## config.mk

```make
export PLATFORM = ihp-sg13g2
export DESIGN_NAME = fp_div_seq
export DESIGN_NICKNAME = d
export VERILOG_FILES = /design/src/rtl/fp_pkg.sv /design/src/rtl/fp_classify.sv /design/src/rtl/fp_div_seq.sv
export SDC_FILE = /design/constraint.sdc
export NUM_CORES = 1
export LEC_CHECK = 0
export ABC_AREA = 1
export CAP_MARGIN = 25
export CORE_MARGIN = 20
export CORE_UTILIZATION = 45
export DETAILED_ROUTE_END_ITERATION = 8
export DONT_BUFFER_PORTS = 1
export PLACE_DENSITY = 0.61
export SYNTH_ARGS = -nofsm -noshare
export SYNTH_HDL_FRONTEND = slang
export SYNTH_SLANG_ARGS = --single-unit
export TNS_END_PERCENT = 100
```

## constraint.sdc

```tcl
create_clock -name clk -period 2.1 [get_ports clk]
set_input_delay 0.105 -clock clk [delete_from_list [all_inputs] [get_ports clk]]
set_output_delay 0.105 -clock clk [all_outputs]
set_load 0.02 [all_outputs]
```

## src/rtl/fp_pkg.sv

```systemverilog
// Shared IEEE single-precision types, classes, flags and constants for the fp_div sequencer.
package fp_pkg;

    typedef struct packed {
        logic        sign;
        logic [7:0]  exp;
        logic [22:0] man;
    } fp32_t;

    typedef enum logic [2:0] {
        FP_ZERO,
        FP_NORM,
        FP_INF,
        FP_QNAN,
        FP_SNAN
    } fp_class_e;

    typedef struct packed {
        logic nv;
        logic dz;
        logic of;
        logic uf;
        logic nx;
    } fp_flags_t;

    localparam logic [31:0] CANON_NAN = 32'h7FC0_0000;
    localparam int          EXP_BIAS  = 127;
    localparam int          EXP_MAX   = 255;

    function automatic logic [31:0] fp_inf(input logic sign);
        return {sign, 8'hFF, 23'd0};
    endfunction

    function automatic logic [31:0] fp_zero(input logic sign);
        return {sign, 31'd0};
    endfunction

endpackage

```

## src/rtl/fp_classify.sv

```systemverilog
// Combinational operand classifier; subnormals are treated as zero (DAZ).
module fp_classify (
    input  logic [30:0] x_i,
    output logic [2:0]  class_o
);
    import fp_pkg::*;

    fp_class_e cls;

    always_comb begin
        cls = FP_NORM;
        if (x_i[30:23] == 8'h00) begin
            cls = FP_ZERO;
        end else if (x_i[30:23] == 8'hFF) begin
            if (x_i[22:0] == 23'd0) begin
                cls = FP_INF;
            end else if (x_i[22]) begin
                cls = FP_QNAN;
            end else begin
                cls = FP_SNAN;
            end
        end
    end

    assign class_o = cls;

endmodule

```

## src/rtl/fp_div_seq.sv

```systemverilog
// Valid/ready sequencer around the iterative fp_div core: resolves IEEE special cases
// locally, issues normal pairs to the core, and guards the core with a watchdog.
module fp_div_seq #(
    parameter int unsigned TIMEOUT_CYCLES = 64,
    parameter logic [31:0] CANON_NAN      = 32'h7FC0_0000
) (
    input  logic        clk,
    input  logic        reset_n,
    input  logic        in_valid,
    output logic        in_ready,
    input  logic [31:0] a_i,
    input  logic [31:0] b_i,
    output logic        out_valid,
    input  logic        out_ready,
    output logic [31:0] result_o,
    output logic [4:0]  flags_o,
    output logic        timeout_o,
    output logic        div_start_o,
    output logic [31:0] div_a_o,
    output logic [31:0] div_b_o,
    input  logic        div_done_i,
    input  logic [31:0] div_r_i
);
    import fp_pkg::*;

    localparam logic [1:0] StIdle = 2'd0;
    localparam logic [1:0] StBusy = 2'd1;
    localparam logic [1:0] StOut  = 2'd2;

    localparam int unsigned   WdW    = (TIMEOUT_CYCLES > 1) ? $clog2(TIMEOUT_CYCLES) : 1;
    localparam logic [WdW-1:0] WdLast = WdW'(TIMEOUT_CYCLES - 1);

    logic [1:0]     state_q, state_d;
    logic [31:0]    result_q, result_d;
    fp_flags_t      flags_q, flags_d;
    logic           timeout_q, timeout_d;
    logic           start_q, start_d;
    logic [31:0]    div_a_q, div_a_d;
    logic [31:0]    div_b_q, div_b_d;
    logic [WdW-1:0] wdog_q, wdog_d;

    fp32_t     op_a, op_b;
    logic [2:0] cls_a_raw, cls_b_raw;
    fp_class_e cls_a, cls_b;

    assign op_a = a_i;
    assign op_b = b_i;

    fp_classify u_class_a (
        .x_i     (a_i[30:0]),
        .class_o (cls_a_raw)
    );

    fp_classify u_class_b (
        .x_i     (b_i[30:0]),
        .class_o (cls_b_raw)
    );

    assign cls_a = fp_class_e'(cls_a_raw);
    assign cls_b = fp_class_e'(cls_b_raw);

    // Biased quotient exponent; one less when the mantissa quotient falls below 1.0.
    logic       man_lt;
    logic [9:0] exp_est;
    logic       exp_ovf, exp_unf;

    assign man_lt  = op_a.man < op_b.man;
    assign exp_est = {2'b00, op_a.exp} - {2'b00, op_b.exp} + 10'(EXP_BIAS) - {9'd0, man_lt};
    assign exp_ovf = $signed(exp_est) >= $signed(10'(EXP_MAX));
    assign exp_unf = $signed(exp_est) <= 10'sd0;

    logic        a_nan, b_nan, q_sign;
    logic        spec_hit;
    logic [31:0] spec_res;
    fp_flags_t   spec_flags;

    assign a_nan  = (cls_a == FP_QNAN) || (cls_a == FP_SNAN);
    assign b_nan  = (cls_b == FP_QNAN) || (cls_b == FP_SNAN);
    assign q_sign = op_a.sign ^ op_b.sign;

    always_comb begin
        spec_hit   = 1'b1;
        spec_res   = '0;
        spec_flags = '0;
        if (a_nan || b_nan) begin
            spec_res      = CANON_NAN;
            spec_flags.nv = (cls_a == FP_SNAN) || (cls_b == FP_SNAN);
        end else if (((cls_a == FP_ZERO) && (cls_b == FP_ZERO)) ||
                     ((cls_a == FP_INF) && (cls_b == FP_INF))) begin
            spec_res      = CANON_NAN;
            spec_flags.nv = 1'b1;
        end else if (cls_a == FP_INF) begin
            spec_res = fp_inf(q_sign);
        end else if (cls_b == FP_ZERO) begin
            spec_res      = fp_inf(q_sign);
            spec_flags.dz = 1'b1;
        end else if ((cls_a == FP_ZERO) || (cls_b == FP_INF)) begin
            spec_res = fp_zero(q_sign);
        end else if (exp_ovf) begin
            spec_res      = fp_inf(q_sign);
            spec_flags.of = 1'b1;
            spec_flags.nx = 1'b1;
        end else if (exp_unf) begin
            spec_res      = fp_zero(q_sign);
            spec_flags.uf = 1'b1;
            spec_flags.nx = 1'b1;
        end else begin
            spec_hit = 1'b0;
        end
    end

    always_comb begin
        state_d   = state_q;
        result_d  = result_q;
        flags_d   = flags_q;
        timeout_d = timeout_q;
        start_d   = 1'b0;
        div_a_d   = div_a_q;
        div_b_d   = div_b_q;
        wdog_d    = wdog_q;
        case (state_q)
            StIdle: begin
                if (in_valid) begin
                    if (spec_hit) begin
                        result_d = spec_res;
                        flags_d  = spec_flags;
                        state_d  = StOut;
                    end else begin
                        div_a_d = a_i;
                        div_b_d = b_i;
                        start_d = 1'b1;
                        wdog_d  = '0;
                        state_d = StBusy;
                    end
                end
            end
            StBusy: begin
                if (div_done_i) begin
                    result_d   = div_r_i;
                    flags_d    = '0;
                    flags_d.nx = |div_r_i[22:0];
                    state_d    = StOut;
                end else if (wdog_q == WdLast) begin
                    result_d   = CANON_NAN;
                    flags_d    = '0;
                    flags_d.nv = 1'b1;
                    timeout_d  = 1'b1;
                    state_d    = StOut;
                end else begin
                    wdog_d = wdog_q + WdW'(1);
                end
            end
            StOut: begin
                if (out_ready) begin
                    state_d = StIdle;
                end
            end
            default: state_d = StIdle;
        endcase
    end

    always_ff @(posedge clk or negedge reset_n) begin
        if (!reset_n) begin
            state_q   <= StIdle;
            result_q  <= '0;
            flags_q   <= '0;
            timeout_q <= 1'b0;
            start_q   <= 1'b0;
            div_a_q   <= '0;
            div_b_q   <= '0;
            wdog_q    <= '0;
        end else begin
            state_q   <= state_d;
            result_q  <= result_d;
            flags_q   <= flags_d;
            timeout_q <= timeout_d;
            start_q   <= start_d;
            div_a_q   <= div_a_d;
            div_b_q   <= div_b_d;
            wdog_q    <= wdog_d;
        end
    end

    assign in_ready    = (state_q == StIdle);
    assign out_valid   = (state_q == StOut);
    assign result_o    = result_q;
    assign flags_o     = flags_q;
    assign timeout_o   = timeout_q;
    assign div_start_o = start_q;
    assign div_a_o     = div_a_q;
    assign div_b_o     = div_b_q;

endmodule

```

; Yosys cells after proc, flatten, opt, wreduce, memory -nomap -nowiden
; Cells that the tools add are included.
[word_totals]
ff_bits = 111
latch_bits = 0
mem_bits_rw = 0
rom_bits = 0
input_bits = 101
output_inout_bits = 105
wordCells = 120
n_memories = 0
[classes]
add_sub_neg = 4
multipliers = 0
div = 0
magnitude_cmp = 3
n_eq_ne = 18
n_shift = 0
mux = 58
bitwise_logic = 3
n_reduce_logical = 22
[op_table]
columns = cell, n
row1 = 32-bit 2-to-1 mux, 11
row2 = 32-bit one-hot mux with 2 select lines, 1
row3 = 23-bit zero test, 2
row4 = 3-bit 2-to-1 mux, 10
row5 = 6-bit 2-to-1 mux, 4
row6 = 23-bit less-than comparator, 1
row7 = 23-bit OR reduction, 1
row8 = 5-bit 2-to-1 mux, 4
row9 = 8-bit == test (second input constant), 2
row10 = 8-bit zero test, 2
row11 = 1-bit 2-to-1 mux, 16
row12 = 3-bit by 2-bit == test with 1-bit output (second input constant), 4
row13 = 2-bit 2-to-1 mux, 6
row14 = 4-bit 2-to-1 mux, 3
row15 = 6-bit one-hot mux with 2 select lines, 1
row16 = 9-bit by 8-bit adder with 10-bit output (second input constant), 1
row17 = 10-bit by 9-bit >= comparator with 1-bit output (second input constant), 1
row18 = 10-bit by 1-bit less-or-equal comparator with 1-bit output (second input constant), 1
row19 = 5-bit one-hot mux with 2 select lines, 1
row20 = 10-bit by 1-bit subtractor with 10-bit output, 1
row21 = 3-bit AND reduction, 3
row22 = 8-bit by 8-bit subtractor with 9-bit output, 1
row23 = 2-bit != test (second input constant), 4
row24 = 6-bit by 1-bit adder with 6-bit output (second input constant), 1
row25 = 16 further kinds, 26

; Longest topological paths before layout
; Gate-level depths: netlist of the first run.
[logic_depth]
depth_word = 14
depth_mapped = 26
depth_no_buf = 23

; By module
; Synthesis of the first run repeated with hierarchy kept, for this count alone.
[hier_totals]
cells_unflattened = 782
hier_area_um2 = 11105.6
[modules_own_cells]
columns = module, instances, cells_per_inst, area_each_um2, seq_area_each_um2
row1 = fp_div_seq, 1, 714, 10510.5, 5437.8
row2 = fp_classify, 2, 34, 297.6, 0.0

; Worst setup path before layout of the first run
; OpenSTA, ideal clock, no wires.
[synth_path]
kind = input port to flip-flop
from = in b_i[23]
to = reg flags_q, in the netlist flags_o[0]
setup_ps = 118
arrival_time_ps = 1610
required_time_ps = 1982
setup_slack_ps = 371
stages = 23
n_path_buf = 3
path_cell_list = inv_4 nor2_2 o21ai_1 nand2_1 nand2_2 nand2_2 nand2_2 nand2_2 nand2_2 nand2_2 nand2_2 nand2_2 nand2_2 xor2_1 a21oi_2 nor3_2 nand3_1 buf_4 nand2_2 buf_8 buf_16 nand2_2 nand2_1
[synth_via]
elab_chain_len = 14
word_cells_on_any_way = 38
cone_classes = add/sub: 3 / order compare: 2 / eq/ne: 5 / mux: 19 / reduce/logical: 9
[synth_lines]
columns = element, line
row1 = "start, declared", fp_div_seq.sv:12  ; input logic [31:0] b_i,
row2 = 8-bit by 8-bit subtractor with 9-bit output, fp_div_seq.sv:68  ; assign exp_est = {2'b00, op_a.exp} - {2'b00, op_b.exp} + 10'(EXP_BIAS) - {9'd0, man_lt};
row3 = 9-bit by 8-bit adder with 10-bit output, fp_div_seq.sv:68
row4 = 10-bit by 1-bit subtractor with 10-bit output, fp_div_seq.sv:68
row5 = 10-bit by 1-bit less-or-equal comparator with 1-bit output, fp_div_seq.sv:70  ; assign exp_unf = $signed(exp_est) <= 10'sd0;
row6 = 2-bit 2-to-1 mux, fp_div_seq.sv:103  ; end else if (exp_unf) begin
row7 = 1-bit 2-to-1 mux, fp_div_seq.sv:99  ; end else if (exp_ovf) begin
row8 = 3-bit 2-to-1 mux, fp_div_seq.sv:97  ; end else if ((cls_a == FP_ZERO) || (cls_b == FP_INF)) begin
row9 = 3-bit 2-to-1 mux, fp_div_seq.sv:94  ; end else if (cls_b == FP_ZERO) begin
row10 = 4-bit 2-to-1 mux, fp_div_seq.sv:92  ; end else if (cls_a == FP_INF) begin
row11 = 4-bit 2-to-1 mux, fp_div_seq.sv:88  ; end else if (((cls_a == FP_ZERO) && (cls_b == FP_ZERO)) ||
row12 = 4-bit 2-to-1 mux, fp_div_seq.sv:85  ; if (a_nan || b_nan) begin
row13 = 5-bit 2-to-1 mux, fp_div_seq.sv:124  ; if (spec_hit) begin
row14 = 5-bit 2-to-1 mux, fp_div_seq.sv:123  ; if (in_valid) begin
row15 = 5-bit one-hot mux with 2 select lines, fp_div_seq.sv:121  ; case (state_q)
row16 = "end signal, assigned", fp_div_seq.sv:175  ; flags_q <= flags_d;
row17 = "end, declared", fp_div_seq.sv:35  ; fp_flags_t flags_q, flags_d;
; Several ways; a longest one is shown, not always the timed one. The select of a mux whose other input is x is not followed.
; A chain may end at the register's enable or synchronous reset.

; Worst setup path in the final report of the first run
[layout_path]
from = in b_i[11]
to = reg result_q[5] (netlist: result_o[5])
[layout_via]
elab_chain_len = 14
word_cells_on_any_way = 36
cone_classes = add/sub: 1 / order compare: 3 / eq/ne: 4 / mux: 19 / reduce/logical: 9
[layout_lines]
columns = element, line
row1 = "parallel branches: the longest is 14 deep, another holds 23-bit less-than comparator", -
row2 = "end signal, assigned", fp_div_seq.sv:174  ; result_q <= result_d;
row3 = "end, declared", fp_div_seq.sv:34  ; logic [31:0] result_q, result_d;
; Several ways; the timed one is not identified. The select of a mux whose other input is x is not followed.

==> impl_results.md, run 1 <==
* Seq cells post-synth at 111
* Vias at 5270
* Well tap count at 0
* Area Growth Syn to Fin at 22.5%
* Fillcell total at 1178
* DRC at 0
* Antenna violations before repair at 0
* Vias per std cell at 6.25
* Kind of critical path: primary input to flop
* Worst Setup End Kind: flop
* Fin Hold WS at -0.0556 ns
* Least-Margin Pin Slew at 0.350 ns
* Iteration-0 DRC count of the detailed router at 323
* Layout Nets at 945
* First-pass GRT wire length at 39400 µm
* DR WL Metal3 at 12200 µm
* Final Skew at 0.00346 ns
* Min cycle time layout at 1.95 ns
* Design Area, Final at 13000 µm²
* Placed Area at 10500 µm²
* Hold/Removal Path Class: primary input to asynchronous set/reset pin
* Placer Congestion at 0.582
* DIE WIDTH at 193 µm
* Endpoints failing setup at 0
* Clock-pin slew on the worst setup and hold paths at 0.03 ns
* Worst path slowest cell: dlygate4sd3_1
* Arrival time worst endpoint at 2.14 ns
* Max-fanout violation count at 1
* Mapped Nets at 811
* Reg2reg start: wdog_q[0]
* Post-Syn Area at 10600 µm²
* Clock Latency Late Sink at 0.30 ns
* Max-cap check violation count at 0
* Mapped Cells at 710
* Core area at 22600 µm²
* Total grt overflow at 0
* Critical Path Start Type: primary input
* Routed length on Metal4 at 983 µm
* Cell Rows at 39
* CP startpoint: b_i[11]
* Vias in the first global route at 5385
* # diodes at 0
* Max VDD drop at 12.1 mV
* Cell variety after synth at 31
* Cell family with most CP delay: simple AND/OR/NAND/NOR gates
* Pwr/cell area at 623 nW/µm²
* Storage element area at 5440 µm²
* Failing checks: negative hold slack, max-fanout violations
* Synth warn at 1
* Relative slew slack at 0.861
* Commonest non-fill, non-tap cells in the layout: nand2_1 (208), dfrbpq_1 (111), dlygate4sd3_1 (90), o21ai_1 (81), inv_1 (76)
* Max-slew violation count at 0
* Port bufs at 0
* Post-Layout Cell Count at 843
* CTS tree: done
* WL Metal2 at 13600 µm
* Share of the synthesized area in the top cell type at 0.514
* Sequential area share after synthesis at 0.514
* Die Ht at 193 µm
* Main area contributors after synthesis: dfrbpq_1 (51%), nand2_1 (15%), o21ai_1 (6.9%)
* Gr usage total at 0.0944
* Final Hold Fails at 102
* Footprint of the multi-input gates at 4310 µm²
* Ports at 206
* Worst-path maximum fanout at 8
* FMAX at 0.512 GHz
* Status: complete, but fails checks
* Critical Path RT at 2.28 ns
* Tcrit/Tclk final at 0.931
* Synth area leader: dfrbpq_1
* TritonCTS Buffers at 17
* Root buffer cell: buf_8
* Commonest non-fill, non-tap cell in the layout: nand2_1
* Place WS at 0.0557 ns
* Pre-antenna DRT Iters at 4
* Starting Density at 0.469
* Routed wire length per instance at 31.8 µm
* H-Tree Depth at 4
* Util after Layout at 0.574
* Largest net degree at the start of global routing at 105
* Final WS setup at 0.145 ns
* Cell Chain, Critical Path: dlygate4sd3_1, inv_1, a22oi_1, nand3_1, buf_2, nor3_2, nand2_1, nand2_2, nand2_1, nand2_2, a21oi_2, nand2_1, nand2_2, nor2b_2, nor3_2, nand3_1, nand2_2, buf_8, buf_2, nand2_1, nand2_1
* Die area at 37400 µm²
* Clock tree buffer depth at 2
* Worst path bufs/invs at 5
* Lkg Pwr at 701 nW
* Most used cell, CP: nand2_1
* Clock sinks at 111
* Placed Cells at 727
* Final wirelength at 26800 µm
* Share of cells above drive strength 1 at 0.115
* Final ANT Viol Nets at 0
* Mean Syn Cell Area at 14.9 µm²
* Detailed placement HPWL at 19600 µm
* Setup TNS Final at 0 ns
* Delay of the slowest critical-path stage at 0.35 ns
==> sequential cells by signal (all words and copies together), names as in the netlist <==
register     cells
div_a_o         32
div_b_o         32
result_o        32
wdog_q           6
flags_o          5
state_q          2
div_start_o      1
timeout_o        1
==> report_power, final <==
part	internal, mW	switching (mW)	total [mW]
sequential	4.04	0.920	4.96
clock	1.14	0.593	1.74
combinational	0.602	0.776	1.38
==> metrics by stage <==
stage / power, mW / hold WS (ns)
2_1_floorplan: 5.82 / 0.202
3_3_place_gp: 6.14 / 0.210
3_5_place_dp: 6.18 / 0.212
4_1_cts: 8.04 / 0.00440
5_1_grt: 8.44 / 0.0179
6_report: 8.08 / -0.0556
==> logic make-up (layout without fill, tap and decap cells) <==
logic type                Yosys count  after routing  synth area share
and+or+nand+nor                   369            369             0.286
DFF                               111            111             0.514
buffers and inverters             110            243            0.0842
AOI/OAI and AO/OA                 105            105            0.0949
xor gates and xnor gates           15             15            0.0206
==> synth_stat cells <==
cell and number:
nand3_1 37, a21oi_1 4, nor2_2 1, a221oi_1 2, buf_2 9, buf_4 3
nor3_2 1, or4_1 1, nand4_1 8, nor4_1 19, a21oi_2 2, o21ai_1 81
xnor2_1 9, buf_1 8, nand3b_1 1, and3_1 1, nor3_1 13, a21o_1 1
nand2_2 30, nor2_1 33, dfrbpq_1 111, nand2_1 212, nand2b_1 8, inv_1 79
buf_8 7, xor2_1 6, buf_16 2, inv_4 2, nor2b_2 1, nor2b_1 3
a22oi_1 15
==> cell type report <==
type	instances	share of cell area
clock buffers	17	0.0578
clock inverters	1	0.000420
inverters	81	0.0354
multi-input cells	489	0.333
flip-flops and latches	111	0.419
repair buffers	144	0.154
==> final timing paths <==
kind	end	slack (ns)	cells after the start
worst min register to register	wdog_q[2]	0.31	2
min in group clk	result_o[22]	0.02	4
max in group asynchronous	div_a_o[4]	1.67	1
worst max-delay path	result_o[5]	0.15	21
worst min-delay path	div_b_o[4]	-0.06	0
worst max register to register	result_o[29]	0.46	16
==> metal layers <==
metal   part of all wire  GRT usage  up-vias
Metal5                 0          0        -
Metal1                 -          -     2655
Metal4             0.037    0.00457        0
Metal2              0.51      0.228     2479
Metal3              0.45      0.154      136
==> repair_timing <==
action | CTS | global route
setup endpoints to repair | 0 | 107
hold buffers | 90 | 0
setup buffers | 0 | 8
hold endpoints to repair | 92 | 0
gates resized for setup | 0 | 47
Power figures use the tool's default switching activity.
==> run 2, diff against run 1 <==
--- a/config.mk
+++ b/config.mk
@@ -6,12 +6,12 @@
 export NUM_CORES = 1
 export LEC_CHECK = 0
 export ABC_AREA = 1
-export CAP_MARGIN = 25
+export CAP_MARGIN = 40
 export CORE_MARGIN = 20
 export CORE_UTILIZATION = 45
 export DETAILED_ROUTE_END_ITERATION = 8
 export DONT_BUFFER_PORTS = 1
-export PLACE_DENSITY = 0.61
+export PLACE_DENSITY = 0.63
 export SYNTH_ARGS = -nofsm -noshare
 export SYNTH_HDL_FRONTEND = slang
 export SYNTH_SLANG_ARGS = --single-unit
==> constraint.sdc (replaced) <==
create_clock -name clk -period 1.7 [get_ports clk]
set_input_delay 0.085 -clock clk [delete_from_list [all_inputs] [get_ports clk]]
set_output_delay 0.085 -clock clk [all_outputs]
set_load 0.02 [all_outputs]
==> run 2 against run 1 <==
Effect of this change:
- the run ends with max-fanout violations unresolved
- routed wire length grew 5.1%
- clock-buffer cell count is the same
- cell area grew 7.1%
- critical path depth is the same
- global-route usage grew 0.11 points
- die area is the same
- sequential power grew 23%
- non-clock buffer count grew 80
- final cell count grew 9.5%
- clock skew grew 0.010 ns
- critical endpoint is now wdog_q[3]
- largest cell class unchanged
- highest routed layer unchanged
==> impl_results.md, run 2 (synthesized netlist as in run 1, its figures left out) <==
* Cell Rows at 39
* Share of cells above drive strength 1 at 0.130
* First-pass GRT wire length at 39900 µm
* DIE WIDTH at 193 µm
* RSZ-0062 raised after global routing: true
* Total grt overflow at 0
* Largest net degree at the start of global routing at 30
* Final wirelength at 28100 µm
* Placed Area at 11100 µm²
* Vias at 5572
* Gr usage total at 0.0955
* Post-Layout Cell Count at 923
* Die area at 37400 µm²
* Pwr/cell area at 745 nW/µm²
* Clock-pin slew on the worst setup and hold paths at 0.03 ns
* Min cycle time layout at 1.64 ns
* Endpoints failing setup at 0
* Clock tree buffer depth at 2
* Detailed placement HPWL at 20300 µm
* TritonCTS Buffers at 17
* Pre-antenna DRT Iters at 4
* Crit path to: wdog_q[3]
* Failing checks: max-fanout violations
* CTS tree: done
* Reg2reg start: wdog_q[1]
* Reg2reg end: result_o[16]
* Iteration-0 DRC count of the detailed router at 305
* R2r setup slk at 0.16 ns
* Clock sinks at 111
* Worst Setup End Kind: flop
* H-Tree Depth at 4
* Placer Congestion at 0.572
* Relative slew slack at 0.873
* Ports at 206
* Commonest non-fill, non-tap cells in the layout: nand2_1 (192), dfrbpq_1 (111), buf_1 (97), dlygate4sd3_1 (91), o21ai_1 (81)
* Starting Density at 0.469
* Max-cap check violation count at 0
* Fillcell total at 1113
* Critical Path Start Type: primary input
* Least-Margin Pin Slew at 0.319 ns
* Final ANT Viol Nets at 0
* Arrival time worst endpoint at 1.83 ns
* Die Ht at 193 µm
* Antenna violations before repair at 0
* Root buffer cell: buf_8
* Max VDD drop at 14.1 mV
* Max-slew violation count at 0
* Lkg Pwr at 659 nW
* Placed Cells at 781
* Vias in the first global route at 5445
* Kind of critical path: primary input to flop
* Metal3 usage at 0.153
* Routed wire length per instance at 30.5 µm
* Hold/Removal Path Class: primary input to flop
* Critical Path RT at 1.88 ns
* Status: complete, but fails checks
* Clock Latency Late Sink at 0.31 ns
* Util after Layout at 0.615
* CP startpoint: b_i[14]
* Max-fanout violation count at 1
* Well tap count at 0
* Area Growth Syn to Fin at 31.3%
* Design Area, Final at 13900 µm²
* Worst-path maximum fanout at 7
* Grt Metal4 use at 0.00313
* Most used routing layer: Metal2
* WHS Path Cells at 3
* FMAX at 0.608 GHz
* Final Skew at 0.0136 ns
* # diodes at 0
* FF-to-FF path depth at 17
* Metal2 global-route usage at 0.236
* DRC at 0
* Tcrit/Tclk final at 0.967
* Layout Nets at 1025
* Port bufs at 0
* Final Hold Fails at 0
* Core area at 22600 µm²
* Commonest non-fill, non-tap cell in the layout: nand2_1
* Vias per std cell at 6.04
run 2: worst max-delay path: stages:
cell      delay (ns)
inv_1           0.05
nor2_1          0.05
a221oi_1        0.13
nand2_2         0.11
nor3_2          0.12
nand2_2         0.08
nand2_2         0.04
nand2_1         0.06
nand2_2         0.05
buf_1           0.07
o21ai_1         0.08
nand2_2         0.06
a21oi_2         0.07
nor3_2          0.11
nand3_1         0.16
buf_2           0.13
buf_8           0.09
buf_16          0.08
nand2_2         0.09
nand2_2         0.08
nand2_2         0.04
run 2: worst min path at each step:
stage	to	slack, ns	start
after floorplan	div_a_o[0]	0.18	reset_n
after global placement	result_o[12]	0.19	div_r_i[12]
after detailed placement	result_o[5]	0.19	div_r_i[5]
after CTS	result_o[28]	0.0005	div_r_i[28]
after global routing	div_b_o[14]	0.009	b_i[14]
final	div_a_o[22]	0.008	a_i[22]
run 2: routing by layer:
| metal | vias up | routed length, µm |
|---|---|---|
| Metal1 | 2816 | - |
| Metal2 | 2575 | 14600 |
| Metal3 | 181 | 12500 |
| Metal4 | 0 | 1030 |
| Metal5 | - | 0 |
run 2: layout make-up:
| type | instances | area (µm²) | area share |
|---|---|---|---|
| Inverter | 81 | 468 | 0.0337 |
| Clock inverter | 1 | 5.44 | 0.000392 |
| Clock buffer | 17 | 749 | 0.0539 |
| Timing Repair Buffer | 224 | 2840 | 0.205 |
| Multi-Input combinational cell | 489 | 4390 | 0.316 |
| Sequential cell | 111 | 5440 | 0.391 |
run 2: report_power, final:
part           internal, mW  switching, mW
logic                 0.993           1.09
registers              4.99           1.12
clock network          1.41          0.734
total                  7.40           2.95
run 2: repair_timing:
action,CTS,global route
pin swaps,1,13
gates resized for setup,4,50
setup endpoints to repair,5,83
setup buffers,2,15
hold buffers,90,1
endpoints found under the hold margin,88,1
run 2: stage by stage:
step	setup TNS (ns)	hold slack, ns	power [mW]	setup slack (ns)
3_3_place_gp	-10.88	0.192	7.78	-0.137
6_report	0	0.00810	10.3	0.0563
2_1_floorplan	0	0.182	7.18	0.000539
3_5_place_dp	-16.56	0.194	7.87	-0.360
5_1_grt	-3.30	0.00885	10.8	-0.0995
4_1_cts	0	0.000517	10.2	0.00729
